## config.mk

```make
export PLATFORM = asap7
export DESIGN_NAME = lsu_controller_flat
export DESIGN_NICKNAME = d
export VERILOG_FILES = /design/src/rtl/lsu_controller_if.sv /design/src/rtl/lsu_controller.sv /design/src/flat_wrapper.sv
export SDC_FILE = /design/constraint.sdc
export NUM_CORES = 1
export LEC_CHECK = 0
export BUFFER_PORTS_ARGS = -buffer_cell BUFx2_ASAP7_75t_R
export CAP_MARGIN = 20
export CORE_AREA = 2 2 14.7 14.9
export CORNER = TC
export CTS_CLUSTER_DIAMETER = 8
export DETAILED_ROUTE_END_ITERATION = 16
export DIE_AREA = 0 0 16.7 16.9
export PLACE_DENSITY = 0.92
export SLEW_MARGIN = 20
export SYNTH_ARGS = -nofsm -noshare
export SYNTH_HDL_FRONTEND = slang
export SYNTH_SLANG_ARGS = --single-unit
```

## constraint.sdc

```tcl
# times in ps, capacitances in fF
create_clock -name clk -period 750 [get_ports clk]
set_input_delay 37.5 -clock clk [delete_from_list [all_inputs] [get_ports clk]]
set_output_delay 37.5 -clock clk [all_outputs]
set_load 5 [all_outputs]
```

## src/rtl/lsu_controller_if.sv

```systemverilog
// rtl/lsu_controller_if.sv - core request/response and data-memory signals of the load/store unit
interface lsu_controller_if;
  logic        req_valid;
  logic        req_ready;
  logic        req_write;
  logic [2:0]  req_funct3;
  logic [31:0] req_addr;
  logic [31:0] req_wdata;
  logic        resp_valid;
  logic [31:0] resp_rdata;
  logic        resp_error;
  logic        mem_req;
  logic        mem_we;
  logic [31:0] mem_addr;
  logic [31:0] mem_wdata;
  logic [3:0]  mem_wstrb;
  logic [31:0] mem_rdata;
  logic        mem_ack;

  modport slave (
    input  req_valid, req_write, req_funct3, req_addr, req_wdata, mem_rdata, mem_ack,
    output req_ready, resp_valid, resp_rdata, resp_error,
    output mem_req, mem_we, mem_addr, mem_wdata, mem_wstrb
  );

  modport master (
    output req_valid, req_write, req_funct3, req_addr, req_wdata, mem_rdata, mem_ack,
    input  req_ready, resp_valid, resp_rdata, resp_error,
    input  mem_req, mem_we, mem_addr, mem_wdata, mem_wstrb
  );
endinterface

```

## src/rtl/lsu_controller.sv

```systemverilog
// rtl/lsu_controller.sv - single-outstanding load/store sequencer for a single-port data memory
module lsu_controller #(
  parameter int TIMEOUT = 16
) (
  input  logic         clk,
  input  logic         reset,
  lsu_controller_if.slave bus
);

  localparam logic [1:0] IDLE   = 2'd0;
  localparam logic [1:0] ACCESS = 2'd1;
  localparam logic [1:0] RESP   = 2'd2;
  localparam logic [7:0] TLAST  = 8'(TIMEOUT - 1);

  logic [1:0]  state;
  logic [7:0]  tcount;
  logic [2:0]  funct3_q;
  logic [1:0]  lo_q;
  logic        legal_f3;
  logic        aligned;
  logic [31:0] st_data;
  logic [3:0]  st_strb;
  logic [7:0]  ld_byte;
  logic [15:0] ld_half;
  logic [31:0] ld_data;
  logic        accept;

  assign bus.req_ready  = (state == IDLE) & ~reset;
  assign bus.resp_valid = (state == RESP);
  assign accept         = bus.req_valid & bus.req_ready;

  always_comb begin
    legal_f3 = 1'b0;
    aligned  = 1'b1;
    st_data  = bus.req_wdata;
    st_strb  = 4'b1111;
    if (bus.req_write)
      legal_f3 = (bus.req_funct3 == 3'b000) || (bus.req_funct3 == 3'b001) ||
                 (bus.req_funct3 == 3'b010);
    else
      legal_f3 = (bus.req_funct3 == 3'b000) || (bus.req_funct3 == 3'b001) ||
                 (bus.req_funct3 == 3'b010) || (bus.req_funct3 == 3'b100) ||
                 (bus.req_funct3 == 3'b101);
    case (bus.req_funct3[1:0])
      2'b01:   aligned = ~bus.req_addr[0];
      2'b10:   aligned = (bus.req_addr[1:0] == 2'b00);
      default: aligned = 1'b1;
    endcase
    // Narrow stores are replicated across the word so any lane can pick them up
    case (bus.req_funct3[1:0])
      2'b00: begin
        st_data = {4{bus.req_wdata[7:0]}};
        st_strb = 4'b0001 << bus.req_addr[1:0];
      end
      2'b01: begin
        st_data = {2{bus.req_wdata[15:0]}};
        st_strb = 4'b0011 << bus.req_addr[1:0];
      end
      default: begin
        st_data = bus.req_wdata;
        st_strb = 4'b1111;
      end
    endcase
  end

  always_comb begin
    ld_byte = 8'h00;
    ld_data = 32'h0;
    case (lo_q)
      2'd0:    ld_byte = bus.mem_rdata[7:0];
      2'd1:    ld_byte = bus.mem_rdata[15:8];
      2'd2:    ld_byte = bus.mem_rdata[23:16];
      default: ld_byte = bus.mem_rdata[31:24];
    endcase
    ld_half = lo_q[1] ? bus.mem_rdata[31:16] : bus.mem_rdata[15:0];
    case (funct3_q)
      3'b000:  ld_data = {{24{ld_byte[7]}}, ld_byte};
      3'b100:  ld_data = {24'h0, ld_byte};
      3'b001:  ld_data = {{16{ld_half[15]}}, ld_half};
      3'b101:  ld_data = {16'h0, ld_half};
      default: ld_data = bus.mem_rdata;
    endcase
  end

  always_ff @(posedge clk) begin
    if (reset) begin
      state          <= IDLE;
      tcount         <= 8'h0;
      funct3_q       <= 3'b000;
      lo_q           <= 2'b00;
      bus.mem_req    <= 1'b0;
      bus.mem_we     <= 1'b0;
      bus.mem_addr   <= 32'h0;
      bus.mem_wdata  <= 32'h0;
      bus.mem_wstrb  <= 4'h0;
      bus.resp_rdata <= 32'h0;
      bus.resp_error <= 1'b0;
    end else begin
      case (state)
        IDLE: begin
          if (accept) begin
            funct3_q <= bus.req_funct3;
            lo_q     <= bus.req_addr[1:0];
            tcount   <= 8'h0;
            if (legal_f3 && aligned) begin
              bus.mem_req   <= 1'b1;
              bus.mem_we    <= bus.req_write;
              bus.mem_addr  <= {bus.req_addr[31:2], 2'b00};
              bus.mem_wdata <= bus.req_write ? st_data : 32'h0;
              bus.mem_wstrb <= bus.req_write ? st_strb : 4'h0;
              state         <= ACCESS;
            end else begin
              bus.resp_error <= 1'b1;
              bus.resp_rdata <= 32'h0;
              state          <= RESP;
            end
          end
        end
        ACCESS: begin
          // An ack on the last allowed cycle still completes the access
          if (bus.mem_ack) begin
            bus.resp_rdata <= bus.mem_we ? 32'h0 : ld_data;
            bus.resp_error <= 1'b0;
            bus.mem_req    <= 1'b0;
            bus.mem_we     <= 1'b0;
            state          <= RESP;
          end else if (tcount == TLAST) begin
            bus.resp_rdata <= 32'h0;
            bus.resp_error <= 1'b1;
            bus.mem_req    <= 1'b0;
            bus.mem_we     <= 1'b0;
            state          <= RESP;
          end else begin
            tcount <= tcount + 8'h1;
          end
        end
        RESP:    state <= IDLE;
        default: state <= IDLE;
      endcase
    end
  end

endmodule

```

## src/flat_wrapper.sv

```systemverilog
// flat-port wrapper written by rule: the top's interface ports become plain ports
module lsu_controller_flat 
#(
  parameter int TIMEOUT = 16
)
  (clk, reset, bus_req_valid, bus_req_write, bus_req_funct3, bus_req_addr, bus_req_wdata, bus_mem_rdata, bus_mem_ack, bus_req_ready, bus_resp_valid, bus_resp_rdata, bus_resp_error, bus_mem_req, bus_mem_we, bus_mem_addr, bus_mem_wdata, bus_mem_wstrb);
  lsu_controller_if bus_i ();
  input  logic clk;
  input  logic reset;
  input wire logic [$bits(bus_i.req_valid)-1:0] bus_req_valid;
  input wire logic [$bits(bus_i.req_write)-1:0] bus_req_write;
  input wire logic [$bits(bus_i.req_funct3)-1:0] bus_req_funct3;
  input wire logic [$bits(bus_i.req_addr)-1:0] bus_req_addr;
  input wire logic [$bits(bus_i.req_wdata)-1:0] bus_req_wdata;
  input wire logic [$bits(bus_i.mem_rdata)-1:0] bus_mem_rdata;
  input wire logic [$bits(bus_i.mem_ack)-1:0] bus_mem_ack;
  output wire logic [$bits(bus_i.req_ready)-1:0] bus_req_ready;
  output wire logic [$bits(bus_i.resp_valid)-1:0] bus_resp_valid;
  output wire logic [$bits(bus_i.resp_rdata)-1:0] bus_resp_rdata;
  output wire logic [$bits(bus_i.resp_error)-1:0] bus_resp_error;
  output wire logic [$bits(bus_i.mem_req)-1:0] bus_mem_req;
  output wire logic [$bits(bus_i.mem_we)-1:0] bus_mem_we;
  output wire logic [$bits(bus_i.mem_addr)-1:0] bus_mem_addr;
  output wire logic [$bits(bus_i.mem_wdata)-1:0] bus_mem_wdata;
  output wire logic [$bits(bus_i.mem_wstrb)-1:0] bus_mem_wstrb;
  assign bus_i.req_valid = bus_req_valid;
  assign bus_i.req_write = bus_req_write;
  assign bus_i.req_funct3 = bus_req_funct3;
  assign bus_i.req_addr = bus_req_addr;
  assign bus_i.req_wdata = bus_req_wdata;
  assign bus_i.mem_rdata = bus_mem_rdata;
  assign bus_i.mem_ack = bus_mem_ack;
  assign bus_req_ready = bus_i.req_ready;
  assign bus_resp_valid = bus_i.resp_valid;
  assign bus_resp_rdata = bus_i.resp_rdata;
  assign bus_resp_error = bus_i.resp_error;
  assign bus_mem_req = bus_i.mem_req;
  assign bus_mem_we = bus_i.mem_we;
  assign bus_mem_addr = bus_i.mem_addr;
  assign bus_mem_wdata = bus_i.mem_wdata;
  assign bus_mem_wstrb = bus_i.mem_wstrb;
  lsu_controller #(.TIMEOUT(TIMEOUT)) u_core (.clk(clk), .reset(reset), .bus(bus_i));
endmodule
```

[Yosys cells after proc, flatten, opt, wreduce, memory -nomap -nowiden]
Index checks and enable logic that the tools add are counted.
Word-level totals
  register bits: 116
  logic and storage cells: 93
Operators by class
  $add $sub $neg: 1
  eq/ne operators: 20
  shifts and indexed selects: 2
  muxes and demuxes: 37
  bitwise operators: 4
  reduce and logical (&&, ||, !) cells: 18
Operator list (number)
  2-to-1 mux 32 bit: 6
  one-hot mux 32 bit (2 select lines): 2
  one-hot mux 32 bit (4 select lines): 1
  2-to-1 mux 8 bit: 3
  one-hot mux 8 bit (3 select lines): 1
  2-to-1 mux 16 bit: 1
  one-hot mux 8 bit (2 select lines): 1
  == test 3 bit (second input constant): 4
  AND reduction 4 bit: 3
  2-to-1 mux 1 bit: 11
  adder 8 x 1 -> 8 bit (second input constant): 1
  == test 8 x 4 -> 1 bit (second input constant): 1
  zero test 2 bit: 4
  2-to-1 mux 2 bit: 4
  != test 2 bit (second input constant): 4
  one-hot mux 1 bit (2 select lines): 4
  one-hot mux 4 bit (2 select lines): 1
  == test 2 x 1 -> 1 bit (second input constant): 3
  == test 2 bit (second input constant): 3
  == test 3 x 1 -> 1 bit (second input constant): 2
  zero test 3 bit: 2
  logical OR 1 bit: 4
  2-to-1 mux 4 bit: 1
  one-hot mux 2 bit (2 select lines): 1
  other kinds (11): 14

[Logic depth before layout (Yosys ltp)]
Gate-level depths: netlist (run 1).
  depth after elaboration: 10
  mapped depth: 9
  mapped depth without buffers: 5

[Worst setup path before layout (run 1)]
Ideal clock, no wire load.
  path kind: reg2reg
  from: register u_core.tcount[0]
  to: register u_core.tcount[7]
  setup time: 16.7 ps
  data arrival time: 252.6 ps
  setup slack: 480.7 ps
  cell stages (with the launch flop): 6
  clock period less this slack: 269.3 ps
  cell sequence: DFFHQNx1 OR4x1 OR3x1 OR4x1 XOR2x2 AND2x2
Between the ends
  word-level cells in the longest chain between the ends: 4
RTL lines
  from (decl): RTL line lsu_controller.sv:16  | logic [7:0] tcount;
  from (signal assigned): RTL line lsu_controller.sv:134  | tcount <= tcount + 8'h1;
  adder 8 x 1 -> 8 bit: RTL line lsu_controller.sv:134
  2-to-1 mux 8 bit: RTL line lsu_controller.sv:127  | end else if (tcount == TLAST) begin
  2-to-1 mux 8 bit: RTL line lsu_controller.sv:121  | if (bus.mem_ack) begin
  one-hot mux 8 bit (2 select lines): RTL line lsu_controller.sv:99  | case (state)
Several ways; a longest one is shown, not always the timed one. The select of a mux whose other input is x is not followed.
A chain may end at the register's enable or synchronous reset.

[Final worst setup path (run 1)]
  from: register u_core.funct3_q[1]
  to: register u_core.bus.resp_rdata[6] (netlist name)
Between the ends
  word-level cells in the longest chain between the ends: 5
RTL lines
  from (decl): RTL line lsu_controller.sv:17  | logic [2:0] funct3_q;
  from (signal assigned): RTL line lsu_controller.sv:102  | funct3_q <= bus.req_funct3;
  == test 3 bit, or another cell as far along: RTL line lsu_controller.sv:76  | case (funct3_q)
  one-hot mux 32 bit (4 select lines) *: RTL line lsu_controller.sv:76
  2-to-1 mux 32 bit *: RTL line lsu_controller.sv:122  | bus.resp_rdata <= bus.mem_we ? 32'h0 : ld_data;
  2-to-1 mux 32 bit *: RTL line lsu_controller.sv:121
  one-hot mux 32 bit (2 select lines) *: RTL line lsu_controller.sv:99
Mark *: on every way between the ends. The rest lies on a longest branch, timed or not.

==> results.md, run 1 <==
- P_leak: roughly 110 nW
- Worst Tran Pin Value: a little over 200 ps
- Number of placement rows: 47
- Antenna diode count: 0
- Critical path fanouts, max: 33
- Buffer depth of the longest clock path: 2
- Flops & latches, synth: ~120
- Dominant cell type by count on the critical path: AO32x1
- Critical path class: reg2reg
- Kind of start point of the critical path: flip-flop
- DR iter-0 viols: 275
- Switching power as a share of total power: 25.9%
- Pwr Total: 0.000528 W
- Worst path buffer plus inverter count: 1
- Total die area: ~280 um^2
- Mapped cell area: 89.2 um^2
- Via/cell ratio: 7.59
- CTS Hold Buffers Added: 56
- Detailed Place HPWL: 1.74 mm
- Number of levels in the clock H-tree: 4
- Number of I/O port buffers: roughly 200
- Clock tree from TritonCTS: done
- Number of distinct library cells after synthesis: 33
- Data arrival time of the critical path: 444 ps
- PwrDens: 4600 mW/mm^2
- Starting density of the core: 55.6%
- Compound-cell area share of the yosys netlist: a little over a third
- Gr usage total: 10.4%
- Total cell area at the placement stage: between 100 and 150 um^2
- Antenna Violating Nets Remaining: 0
- Routability cong.: 0.590
- Internal: 0.000391 W
- Fraction of power consumed by sequential logic: 37.7%
- Worst-path cell chain: INVx1 -> AO32x1 -> OR3x1 -> AO32x1
- WL per Instance: 2.37 um
- Final core utilization: 71.5%
- Fin. max-slew vios: 0
- M2 wire length: 804 um
- Period Utilization, post-route: 49.1%
- Number of hold violations in the final report: 0
- Number of sinks handled by clock tree synthesis: 116
- Proportion of synthesized flip-flops having asynchronous set or reset: 0%
- Share of layout cells above drive strength 1: 49.6%
- Cell types occupying the most area after synthesis: DFFHQNx1, AO21x1, OA211x2, INVx1, BUFx2
- Total grt overflow: 0
- Leading area contributor after synthesis: DFFHQNx1
- First-pass GRT wire length: 3.79 mm
- Result of the run: completed
- Sum Neg Setup Slack: 0 ps
- DRT Pass-1 Iters: 4
- Cell chosen for the clock root: BUFx4
- Adder-cell area share of the yosys netlist: 0%
- Chip height: roughly 17 um
- F_max: 2.71 GHz
- Clock latency of the later-clocked register in the worst-skew pair: 83 ps
- Switching power total: around 0.00014 W
- Maximum capacitance violations: 0
- DIE WIDTH: roughly 17 um
- Most used flip-flop cell after synthesis: DFFHQNx1
- Simple-Gate Fraction of Synth Area: a little over an eighth
- Synthesized instance count: 736
- Synth-to-Final Area Change: 28.6%
- Most repeated cell in the gate-level netlist after synthesis: INVx1
- Family of cells with the greatest summed delay on the critical path: buffers and inverters
- Post-CTS setup buffers: 0
- Cells resized by post-CTS repair: 0
- Power share of the combinational group: 19.9%
- Most numerous cell types in the synthesized netlist: INVx1, DFFHQNx1, AO21x1
- Slowest cell on crit path: INVx1
- Time the final worst path needs with I/O delays and setup: about 370 ps
- Number of placed I/O pins: 209
- Placeable Area: 160 um^2
- Maximum ir drop on the vdd rail: 1750 uV
- # nets final: 1095
- Post-synthesis share of cell area spent on xor and xnor gates: 0.360%
- Number of global-route vias before repair: 7322
- Routed wl M3: 1.22 mm
- Final setup margin: 381 ps
- Post-route clock skew: between 4 and 5 ps
- Worst hold-check path type: in2reg
- Average footprint of a synthesized cell: 0.121 um^2
- Yosys warning total: 1
- CTS buffer count: 17
- Number of endpoints failing setup at the final stage: 0
- Clock slew at reported path FFs: between 10 and 15 ps
- Cell area after layout: 115 um^2
- Main combinational cell family by area after synthesis: compound AO/OA/AOI/OAI gates
- Worst slew margin relative to its limit: a little over a third
- Critical path required time: 825 ps
- Post-Place Worst Slack: 310 ps
- Unrepaired setup endpoints after global routing: no
- Routed wire length on M4: 411 um
- Overall via count from detail_route: 8338
- Proportion of synthesized chip area in sequential cells: 37.9%
- Clock network power share: 42.3%
- Critical Path Sink Type: flip-flop
- DRT Wirelength: 2.60 mm
- Detailed-route DRC error count: 0
- Delay of the slowest cell on the worst path: around 120 ps
- Portion of synthesized cell area occupied by the leading cell type: between 30% and 40%
- Pin count of the biggest net entering global routing: 95
[sequential cells by signal, indices dropped and copies added (netlist names)]
| name | count |
|---|---|
| u_core.lo_q | 2 |
| u_core.funct3_q | 3 |
| u_core.bus.resp_error | 1 |
| u_core.bus.mem_wdata | 32 |
| u_core.bus.mem_addr | 30 |
| u_core.bus.mem_req | 1 |
| u_core.bus.resp_rdata | 32 |
| u_core.bus.mem_we | 1 |
| u_core.state | 2 |
| u_core.bus.mem_wstrb | 4 |
| u_core.tcount | 8 |
[final cells by class]
type	count	area, um^2
Clock buffer	28	5.32
Clock inverter	4	0.292
Fill cell	739	45.6
Inverter	122	5.37
Multi-Input combinational cell	430	44.7
Sequential cell	116	33.8
Tap cell	94	2.74
Tie cell	2	0.0875
Timing Repair Buffer	302	22.4
[metrics by stage]
| stage | std cells | hold WS (ps) |
|---|---|---|
| after floorplan | 737 | 41.5 |
| after global placement | 972 | 58.1 |
| after detailed placement | 972 | 58.4 |
| after CTS | 1060 | 0.135 |
| after global routing | 1098 | 0.149 |
| final | 1098 | 4.04 |
[power groups by stage]
stage                     logic (W)  clock network, W  registers, W
after floorplan           0.0000781                 0      0.000201
after global placement    0.0000940                 0      0.000204
after detailed placement  0.0000947                 0      0.000204
after CTS                  0.000100          0.000224      0.000199
after global routing       0.000109          0.000231      0.000199
final                      0.000105          0.000223      0.000199
[worst paths after layout]
check / end / slack, ps / from / depth (start not counted)
worst max register to register: u_core.bus.resp_rdata[6]$_SDFFE_PP0P_ / 381 / u_core.funct3_q[1]$_SDFFE_PP0P_ / 4
worst max-delay path: u_core.bus.resp_rdata[6]$_SDFFE_PP0P_ / 381 / u_core.funct3_q[1]$_SDFFE_PP0P_ / 4
worst min register to register: u_core.bus.resp_error$_SDFFE_PP0P_ / 59 / u_core.bus.resp_error$_SDFFE_PP0P_ / 1
worst min-delay path: u_core.bus.resp_rdata[19]$_SDFFE_PP0P_ / 4 / bus_mem_rdata[19] / 3
[worst min-delay path: cells and delay by family]
| family | cells | cell delay (ps) |
|---|---|---|
| AO/OA/AOI/OAI | 2 | 44 |
| buffers and inverters | 1 | 18 |
[kinds of logic after synthesis]
family / after synthesis
xor gates and xnor gates: 2
buffers and inverters: 189
and+or+nand+nor: 131
DFF: 116
other: 1
AOI/OAI and AO/OA: 297
[layer usage]
| layer | up-vias | GRT usage [%] | share of wire (%) |
|---|---|---|---|
| M1 | 3104 | - | - |
| M2 | 4251 | 20.6 | 31 |
| M3 | 820 | 20.3 | 47 |
| M4 | 163 | 5.60 | 16 |
| M5 | 0 | 4.50 | 6.6 |
| M6 | 0 | 0 | 0 |
| M7 | - | 0 | 0 |
[layout by cell type (no fill, tap or decap)]
| master | count |
|---|---|
| BUFx2 | 300 |
| INVx1 | 121 |
| DFFHQNx1 | 116 |
| AO21x1 | 101 |
| OA211x2 | 69 |
| AND2x2 | 42 |
| AO32x1 | 36 |
| OA21x2 | 35 |
| AO221x1 | 28 |
| NOR2x1 | 22 |
| BUFx10 | 22 |
| AND3x1 | 15 |
| OR4x1 | 14 |
| NAND2x1 | 13 |
| AOI21x1 | 10 |
| OR2x2 | 8 |
| OR3x1 | 8 |
| AO22x1 | 8 |
| OAI21x1 | 6 |
| INVx3 | 5 |
| AND4x1 | 4 |
| BUFx4f | 3 |
| NAND2x2 | 2 |
| XOR2x2 | 2 |
| TIELOx1 | 2 |
| BUFx3 | 2 |
| AO31x2 | 1 |
| NOR2x2 | 1 |
| OR4x2 | 1 |
| AND2x4 | 1 |
| AOI221x1 | 1 |
| AOI211x1 | 1 |
| AO21x2 | 1 |
| BUFx4 | 1 |
| BUFx24 | 1 |
| BUFx16f | 1 |
Note: power is estimated with default switching activity, not from simulation.
==> run 2, diff against run 1 <==
--- a/config.mk
+++ b/config.mk
@@ -7,12 +7,12 @@
 export LEC_CHECK = 0
 export BUFFER_PORTS_ARGS = -buffer_cell BUFx2_ASAP7_75t_R
 export CAP_MARGIN = 20
-export CORE_AREA = 2 2 14.7 14.9
+export CORE_AREA = 2 2 15.8 16
 export CORNER = TC
 export CTS_CLUSTER_DIAMETER = 8
 export DETAILED_ROUTE_END_ITERATION = 16
-export DIE_AREA = 0 0 16.7 16.9
-export PLACE_DENSITY = 0.92
+export DIE_AREA = 0 0 17.8 18
+export PLACE_DENSITY = 0.83
 export SLEW_MARGIN = 20
 export SYNTH_ARGS = -nofsm -noshare
 export SYNTH_HDL_FRONTEND = slang
==> constraint.sdc (replaced) <==
# times in ps, capacitances in fF
create_clock -name clk -period 300 [get_ports clk]
set_input_delay 15 -clock clk [delete_from_list [all_inputs] [get_ports clk]]
set_output_delay 15 -clock clk [all_outputs]
set_load 5 [all_outputs]
==> run 2 against run 1 <==
Compared with the run above: clock skew shrank 0.18 ps; clock power grew to 2.5 times the previous value; final cell count grew 14%; design area grew 9.9%; critical path depth grew 3; wire length grew 10%.
==> results.md, run 2 (same netlist as run 1, synthesis figures left out) <==
- Result of the run: completed
- Count of fill cells added during filler insertion: 916 (+24%)
- Setup slack on the worst flop-to-flop path: 10 ps (-371 ps)
- Post-route clock skew: 4.66 ps (-0.178 ps)
- Placeable Area: 189 um^2 (+18%)
- Fin. max-slew vios: 0 (unchanged)
- Overall via count from detail_route: 8911 (+6.9%)
- Time the final worst path needs with I/O delays and setup: 290 ps (-78.6 ps)
- M2 wire length: 923 um (+15%)
- Internal: 0.000973 W (+150%)
- First-pass GRT wire length: 4.31 mm (+14%)
- Maximum ir drop on the vdd rail: 3970 uV (+130%)
- Kind of start point of the critical path: flip-flop
- Fraction of power consumed by sequential logic: 36.2% (-1.5 points)
- Critical Path Start: u_core.state[0]$_SDFFE_PP0P_
- Switching power total: 0.000381 W (+180%)
- Number of global-route vias before repair: 8224 (+12%)
- Cell chosen for the clock root: BUFx4
- Worst hold-check path type: in2reg
- Biggest regs: u_core.bus.mem_wdata: 32 flops, u_core.bus.resp_rdata: 32 flops, u_core.bus.mem_addr: 30 flops
- Number of sinks handled by clock tree synthesis: 116 (unchanged)
- Buffer depth of the longest clock path: 2 (unchanged)
- Commonest non-fill, non-tap cell in the layout: BUFx2
- Most frequent cells in the layout: BUFx2, INVx1, DFFHQNx1
- Maximum capacitance violations: 0 (unchanged)
- Antenna diode count: 0 (unchanged)
- Chip height: 18 um (+6.5%)
- Worst flop-to-flop path endpoint: u_core.bus.mem_wdata[28]$_SDFFE_PP0P_
- Unrepaired setup endpoints after global routing: no
- Post-Place Worst Slack: 15.1 ps (-295 ps)
- CTS buffer count: 17 (unchanged)
- Timing endpoint of the critical path: u_core.bus.mem_wdata[28]$_SDFFE_PP0P_
- Period Utilization, post-route: 96.6% (+47 points)
- # nets final: 1241 (+13%)
- Total grt overflow: 0 (unchanged)
- Pin count of the biggest net entering global routing: 95 (unchanged)
- PwrDens: 10700 mW/mm^2 (+130%)
- Clock tree from TritonCTS: done
- Gr usage total: 10.3% (-0.082 points)
- Routed wl M3: 1.36 mm (+12%)
- Number of hold violations in the final report: 0 (unchanged)
- Number of I/O port buffers: 206 (unchanged)
- Power share of the combinational group: 22.5% (+2.6 points)
- Worst Tran Pin Value: 225 ps (+17.2 ps)
- Number of levels in the clock H-tree: 4 (unchanged)
- Clock slew at reported path FFs: 15 ps (about the same)
- Number of endpoints failing setup at the final stage: 0 (unchanged)
- Worst slew margin relative to its limit: 29.8% (-5.4 points)
- Data arrival time of the critical path: 358 ps (-86 ps)
- Depth of the most critical reg-to-reg path: 7 (+3)
- Beginning of the worst register-to-register path: u_core.state[0]$_SDFFE_PP0P_
- WL per Instance: 2.30 um (-3.2%)
- Sum Neg Setup Slack: 0 ps (unchanged)
- Starting density of the core: 47.2% (-8.4 points)
- DRT Wirelength: 2.88 mm (+10%)
- Number of placed I/O pins: 209 (unchanged)
- Detailed-route DRC error count: 0 (unchanged)
- Number of placement rows: 51 (+8.5%)
- Critical path required time: 368 ps (-457 ps)
- Total die area: 320 um^2 (+14%)
- Clock network power share: 41.3% (-1.0 points)
- Share of layout cells above drive strength 1: 56.0% (+6.4 points)
- Final setup margin: 10.1 ps (-371 ps)
- F_max: 3.45 GHz (+27%)
- DRT Pass-1 Iters: 5 (+1)
- Via/cell ratio: 7.12 (-6.3%)
- Antenna Violating Nets Remaining: 0 (unchanged)
- Routability cong.: 0.588 (-0.29%)
- Final core utilization: 66.8% (-4.8 points)
- Clock latency of the later-clocked register in the worst-skew pair: 82 ps (about the same)
- Routed wire length on M4: 488 um (+19%)
- DIE WIDTH: 17.8 um (+6.6%)
- P_leak: 124 nW (+13%)
- Critical path class: reg2reg
- DR iter-0 viols: 343 (+25%)
- Critical path fanouts, max: 66 (+100%)
- Post-CTS setup buffers: 0 (unchanged)
- Detailed Place HPWL: 1.86 mm (+6.8%)
- Multi-input combinational cell area: 44.8 um^2 (+0.26%)
- Pwr Total: 0.00135 W (+160%)
- Register Area: 33.8 um^2 (unchanged)
- Critical Path Sink Type: flip-flop
- Switching power as a share of total power: 28.1% (+2.3 points)
- Synth-to-Final Area Change: 41.4%
==> run 2: cell types whose count changed in the layout (fill, tap and decap cells not counted), sizes merged <==
| cell | previous run | this run |
|---|---|---|
| CKINVDC | 0 | 1 |
| BUF | 330 | 468 |
| OR4 | 15 | 16 |
| INV | 126 | 132 |
==> run 2: critical path: stages (launching register included) <==
cell	delay, ps
DFFHQNx1	59
AND4x2	53
NAND2x2	13
BUFx10	33
OR4x1	48
BUFx2	22
AOI21x1	10
BUFx2	21
==> run 2: worst min-delay path by stage <==
stage	to	start	depth (start not counted)	slack [ps]
floorplan	u_core.bus.resp_error$_SDFFE_PP0P_	bus_mem_ack	1	19
global placement	u_core.bus.resp_error$_SDFFE_PP0P_	bus_mem_ack	2	42
detailed placement	u_core.bus.resp_error$_SDFFE_PP0P_	bus_mem_ack	2	42
CTS	u_core.bus.resp_rdata[2]$_SDFFE_PP0P_	bus_mem_rdata[2]	4	-7
global route	u_core.bus.resp_rdata[6]$_SDFFE_PP0P_	bus_mem_rdata[6]	4	0.7
finish	u_core.bus.mem_we$_SDFFE_PP0P_	bus_req_write	3	4
==> run 2: timing repair <==
action,CTS,global route
resized for setup,0,1
setup endpoints to repair,0,27
hold buffers,208,6
hold endpoints to repair,88,6
==> run 2: area by class of cell <==
cell class / count / area share (%)
clock inverters: 11 / 0.994
well taps: 102 / 2.36
multi-input cells: 431 / 35.5
repair buffers: 447 / 26.4
tie cells: 2 / 0.0694
inverters: 122 / 4.26
flip-flops and latches: 116 / 26.8
clock buffers: 21 / 3.58
==> run 2: through the flow <==
step | std cells | area [um^2] | hold slack [ps]
5_1_grt | 1252 | 126 | 0.676
4_1_cts | 1245 | 126 | -6.56
2_1_floorplan | 737 | 89.2 | 19.0
6_report | 1252 | 126 | 3.76
3_5_place_dp | 1005 | 105 | 42.4
3_3_place_gp | 1005 | 105 | 42.2
==> run 2: metal layers <==
| metal | GRT usage [%] | part of all wire (%) |
|---|---|---|
| M7 | 0 | 0 |
| M3 | 20.8 | 47 |
| M5 | 2.51 | 3.4 |
| M2 | 21.2 | 32 |
| M6 | 0 | 0 |
| M4 | 5.86 | 17 |
==> run 2: power by group through the flow <==
stage / Combinational, W / Sequential (W) / Clock (W)
4_1_cts: 0.000297 / 0.000490 / 0.000561
5_1_grt: 0.000316 / 0.000490 / 0.000577
3_3_place_gp: 0.000252 / 0.000504 / 0
6_report: 0.000304 / 0.000490 / 0.000560
2_1_floorplan: 0.000195 / 0.000504 / 0
3_5_place_dp: 0.000253 / 0.000504 / 0
==> run 3, diff against run 2 <==
--- a/config.mk
+++ b/config.mk
@@ -5,14 +5,15 @@
 export SDC_FILE = /design/constraint.sdc
 export NUM_CORES = 1
 export LEC_CHECK = 0
+export ABC_AREA = 1
 export BUFFER_PORTS_ARGS = -buffer_cell BUFx2_ASAP7_75t_R
 export CAP_MARGIN = 20
-export CORE_AREA = 2 2 15.8 16
+export CORE_AREA = 0.8 0.8 15.3 15.5
 export CORNER = TC
 export CTS_CLUSTER_DIAMETER = 8
 export DETAILED_ROUTE_END_ITERATION = 16
-export DIE_AREA = 0 0 17.8 18
-export PLACE_DENSITY = 0.83
+export DIE_AREA = 0 0 16.1 16.3
+export PLACE_DENSITY = 0.84
 export SLEW_MARGIN = 20
 export SYNTH_ARGS = -nofsm -noshare
 export SYNTH_HDL_FRONTEND = slang
==> run 3 against run 2 <==
Compared with the run above: synthesized cell count rose by 14%; worst hold slack got worse by 2.4 ps; total power increased by 10%; sequential share of layout area down 3.1 points; clock-buffer cell count is 4 higher; clock power increased by 11%; worst setup slack got worse by 7.1 ps; final cell count is 13% higher; wire length is 0.59% lower; synthesized area increased by 13%; flip-flop and latch count unchanged.
==> results.md, run 3 <==
- Post-Place Worst Slack: 12.5 ps (-2.58 ps)
- Slowest cell on crit path: DFFHQNx1
- Proportion of synthesized flip-flops having asynchronous set or reset: 0% (unchanged)
- Most numerous cell types in the synthesized netlist: INVx1, DFFHQNx1, OAI21x1
- Worst hold-check path type: in2reg
- Number of placed I/O pins: 209 (unchanged)
- WL per Instance: 2.02 um (-12%)
- Synthesized instance count: 839 (+14%)
- Leading area contributor after synthesis: DFFHQNx1
- Most repeated cell in the gate-level netlist after synthesis: INVx1
- Yosys warning total: 1 (unchanged)
- Most used flip-flop cell after synthesis: DFFHQNx1
- Period Utilization, post-route: 99.0% (+2.4 points)
- Commonest non-fill, non-tap cell in the layout: BUFx2
- Cell types occupying the most area after synthesis: DFFHQNx1, OAI21x1, AOI21x1, NOR2x1, INVx1
- Routability cong.: 0.543 (-7.7%)
- Count of fill cells added during filler insertion: 898 (-2.0%)
- Fin. max-slew vios: 0 (unchanged)
- DRT Wirelength: 2.86 mm (-0.59%)
- Layer with the highest usage: M3
- Delay of the slowest cell on the worst path: 60 ps (about the same)
- Chip height: 16.3 um (-9.4%)
- Biggest regs: u_core.bus.mem_wdata: 32 flops, u_core.bus.resp_rdata: 32 flops, u_core.bus.mem_addr: 30 flops
- M2 track demand over resource in global routing: 24.8% (+3.6 points)
- Worst Tran Pin Value: 255 ps (+30.5 ps)
- Number of levels in the clock H-tree: 4 (unchanged)
- Critical Path Sink Type: flip-flop
- Starting density of the core: 47.8% (+0.59 points)
- Critical path fanouts, max: 28 (-58%)
- F_max: 3.37 GHz (-2.4%)
- Dominant cell type by count on the critical path: NOR2x2
- Synth-to-Final Area Change: 41.5%
- Final core utilization: 67.7% (+0.91 points)
- Cell chosen for the clock root: BUFx4
- Antenna diode count: 0 (unchanged)
- Proportion of synthesized chip area in sequential cells: 33.5% (-4.4 points)
- Number of sinks handled by clock tree synthesis: 116 (unchanged)
- Placeable Area: 211 um^2 (+12%)
- Buffer depth of the longest clock path: 2 (unchanged)
- Most frequent cells in the layout: BUFx2, INVx1, DFFHQNx1
- Average footprint of a synthesized cell: 0.120 um^2 (-0.78%)
- Unrepaired setup endpoints after global routing: no
- Worst-path cell chain: NAND2x1 -> NOR2x2 -> NAND2x2 -> NOR2x2 -> INVx3 -> BUFx10 -> OAI21x1 -> BUFx2 -> AOI21x1
- Gr usage total: 12.4% (+2.1 points)
- Worst-case hold slack: 1.35 ps (-2.41 ps)
- Total grt overflow: 0 (unchanged)
- Time the final worst path needs with I/O delays and setup: 297 ps (+7.14 ps)
- Result of the run: completed
- DR iter-0 viols: 156 (-55%)
- PwrDens: 10400 mW/mm^2 (-2.8%)
- Clock slew at reported path FFs: 14 ps (about the same)
- Number of global-route vias before repair: 9013 (+9.6%)
- Number of hold violations in the final report: 0 (unchanged)
- Maximum capacitance violations: 0 (unchanged)
- Detailed-route DRC error count: 0 (unchanged)
- P_leak: 130 nW (+4.6%)
- # nets final: 1401 (+13%)
- Clock latency of the later-clocked register in the worst-skew pair: 85 ps (+3 ps)
- Data arrival time of the critical path: 366 ps (+8 ps)
- Antenna Violating Nets Remaining: 0 (unchanged)
- DRT Pass-1 Iters: 4 (-1)
- Portion of synthesized cell area occupied by the leading cell type: 33.5% (-4.4 points)
- DIE WIDTH: 16.1 um (-9.6%)
- Final setup margin: 2.94 ps (-7.14 ps)
- Grt M4 use: 4.29% (-1.6 points)
- Total die area: 262 um^2 (-18%)
- M3 GRT Util: 26.6% (+5.8 points)
- Pin count of the biggest net entering global routing: 71 (-25%)
- Critical path required time: 369 ps (about the same)
- Sum Neg Setup Slack: 0 ps (unchanged)
- Kind of start point of the critical path: flip-flop
- Maximum ir drop on the vdd rail: 4300 uV (+8.4%)
- Flops & latches, synth: 116 (unchanged)
- First-pass GRT wire length: 4.22 mm (-2.2%)
- Via/cell ratio: 6.69 (-6.1%)
- Share of layout cells above drive strength 1: 45.8% (-10 points)
- Clock tree from TritonCTS: done
- Number of distinct library cells after synthesis: 34 (+3.0%)
- Post-route clock skew: 6.80 ps (+2.14 ps)
- CTS buffer count: 17 (unchanged)
- Mapped cell area: 101 um^2 (+13%)
- Critical path class: reg2reg
- Number of placement rows: 54 (+5.9%)
- Detailed Place HPWL: 1.69 mm (-9.0%)
- Number of endpoints failing setup at the final stage: 0 (unchanged)
- Worst slew margin relative to its limit: 20.2% (-9.5 points)
- Number of I/O port buffers: 206 (unchanged)
- Overall via count from detail_route: 9473 (+6.3%)
-- run 3: cell families after synthesis --
| family | Yosys count | synth area share (%) |
|---|---|---|
| other cells | 1 | 0.0434 |
| compound gates | 331 | 38.1 |
| xor+xnor | 2 | 0.318 |
| simple gates | 181 | 16.4 |
| buf+inv | 208 | 11.7 |
| flops | 116 | 33.5 |
-- run 3: worst paths after layout --
path	startpoint	endpoint	slack, ps	depth (start not counted)
hold / removal	bus_mem_rdata[31]	u_core.bus.resp_rdata[31]$_SDFFE_PP0P_	1	6
hold reg to reg	u_core.bus.mem_addr[9]$_SDFFE_PP0P_	u_core.bus.mem_addr[9]$_SDFFE_PP0P_	53	1
setup reg to reg	u_core.state[0]$_SDFFE_PP0P_	u_core.bus.mem_addr[4]$_SDFFE_PP0P_	3	9
setup / recovery	u_core.state[0]$_SDFFE_PP0P_	u_core.bus.mem_addr[4]$_SDFFE_PP0P_	3	9
-- run 3: routing by layer --
| metal | vias up | share of wire, % | routed length [um] |
|---|---|---|---|
| M2 | 4899 | 32 | 901 |
| M1 | 3637 | - | - |
| M4 | 176 | 11 | 324 |
| M7 | - | 0 | 0 |
| M3 | 761 | 52 | 1490 |
| M5 | 0 | 5.1 | 146 |
| M6 | 0 | 0 | 0 |
-- run 3: repair_timing --
item | 4_1_cts | 5_1_grt
endpoints found under the setup margin | 0 | 51
hold buffers | 232 | 26
gates resized for setup | 0 | 8
hold endpoints to repair | 111 | 25
setup buffers | 0 | 3
-- run 3: worst max-delay path, delay by kind of cell (launching register included) --
family | cells | cell delay (ps)
compound gates | 2 | 29
buf+inv | 3 | 75
simple gates | 4 | 101
flops | 1 | 60
-- run 3: final cells by class --
class | instances | area (um^2) | area share (%)
well taps | 108 | 3.15 | 2.21
tie cells | 2 | 0.0875 | 0.0613
repair buffers | 496 | 37.2 | 26.1
flip-flops and latches | 116 | 33.8 | 23.7
inverters | 150 | 6.72 | 4.71
multi-input cells | 514 | 55.5 | 38.9
clock buffers | 25 | 5.70 | 3.99
clock inverters | 6 | 0.525 | 0.368
-- run 3: power breakdown --
part / switching, W / total [W] / internal [W]
combinational: 0.000214 / 0.000368 / 0.000153
sequential: 0.0000120 / 0.000500 / 0.000488
clock: 0.000210 / 0.000621 / 0.000411
-- run 3: per-stage QoR --
step	power, W	instance area, um^2	instances
floorplan	0.000744	101	840
global placement	0.000809	117	1124
global route	0.00152	143	1417
finish	0.00149	143	1417
detailed placement	0.000812	117	1124
CTS	0.00147	140	1387
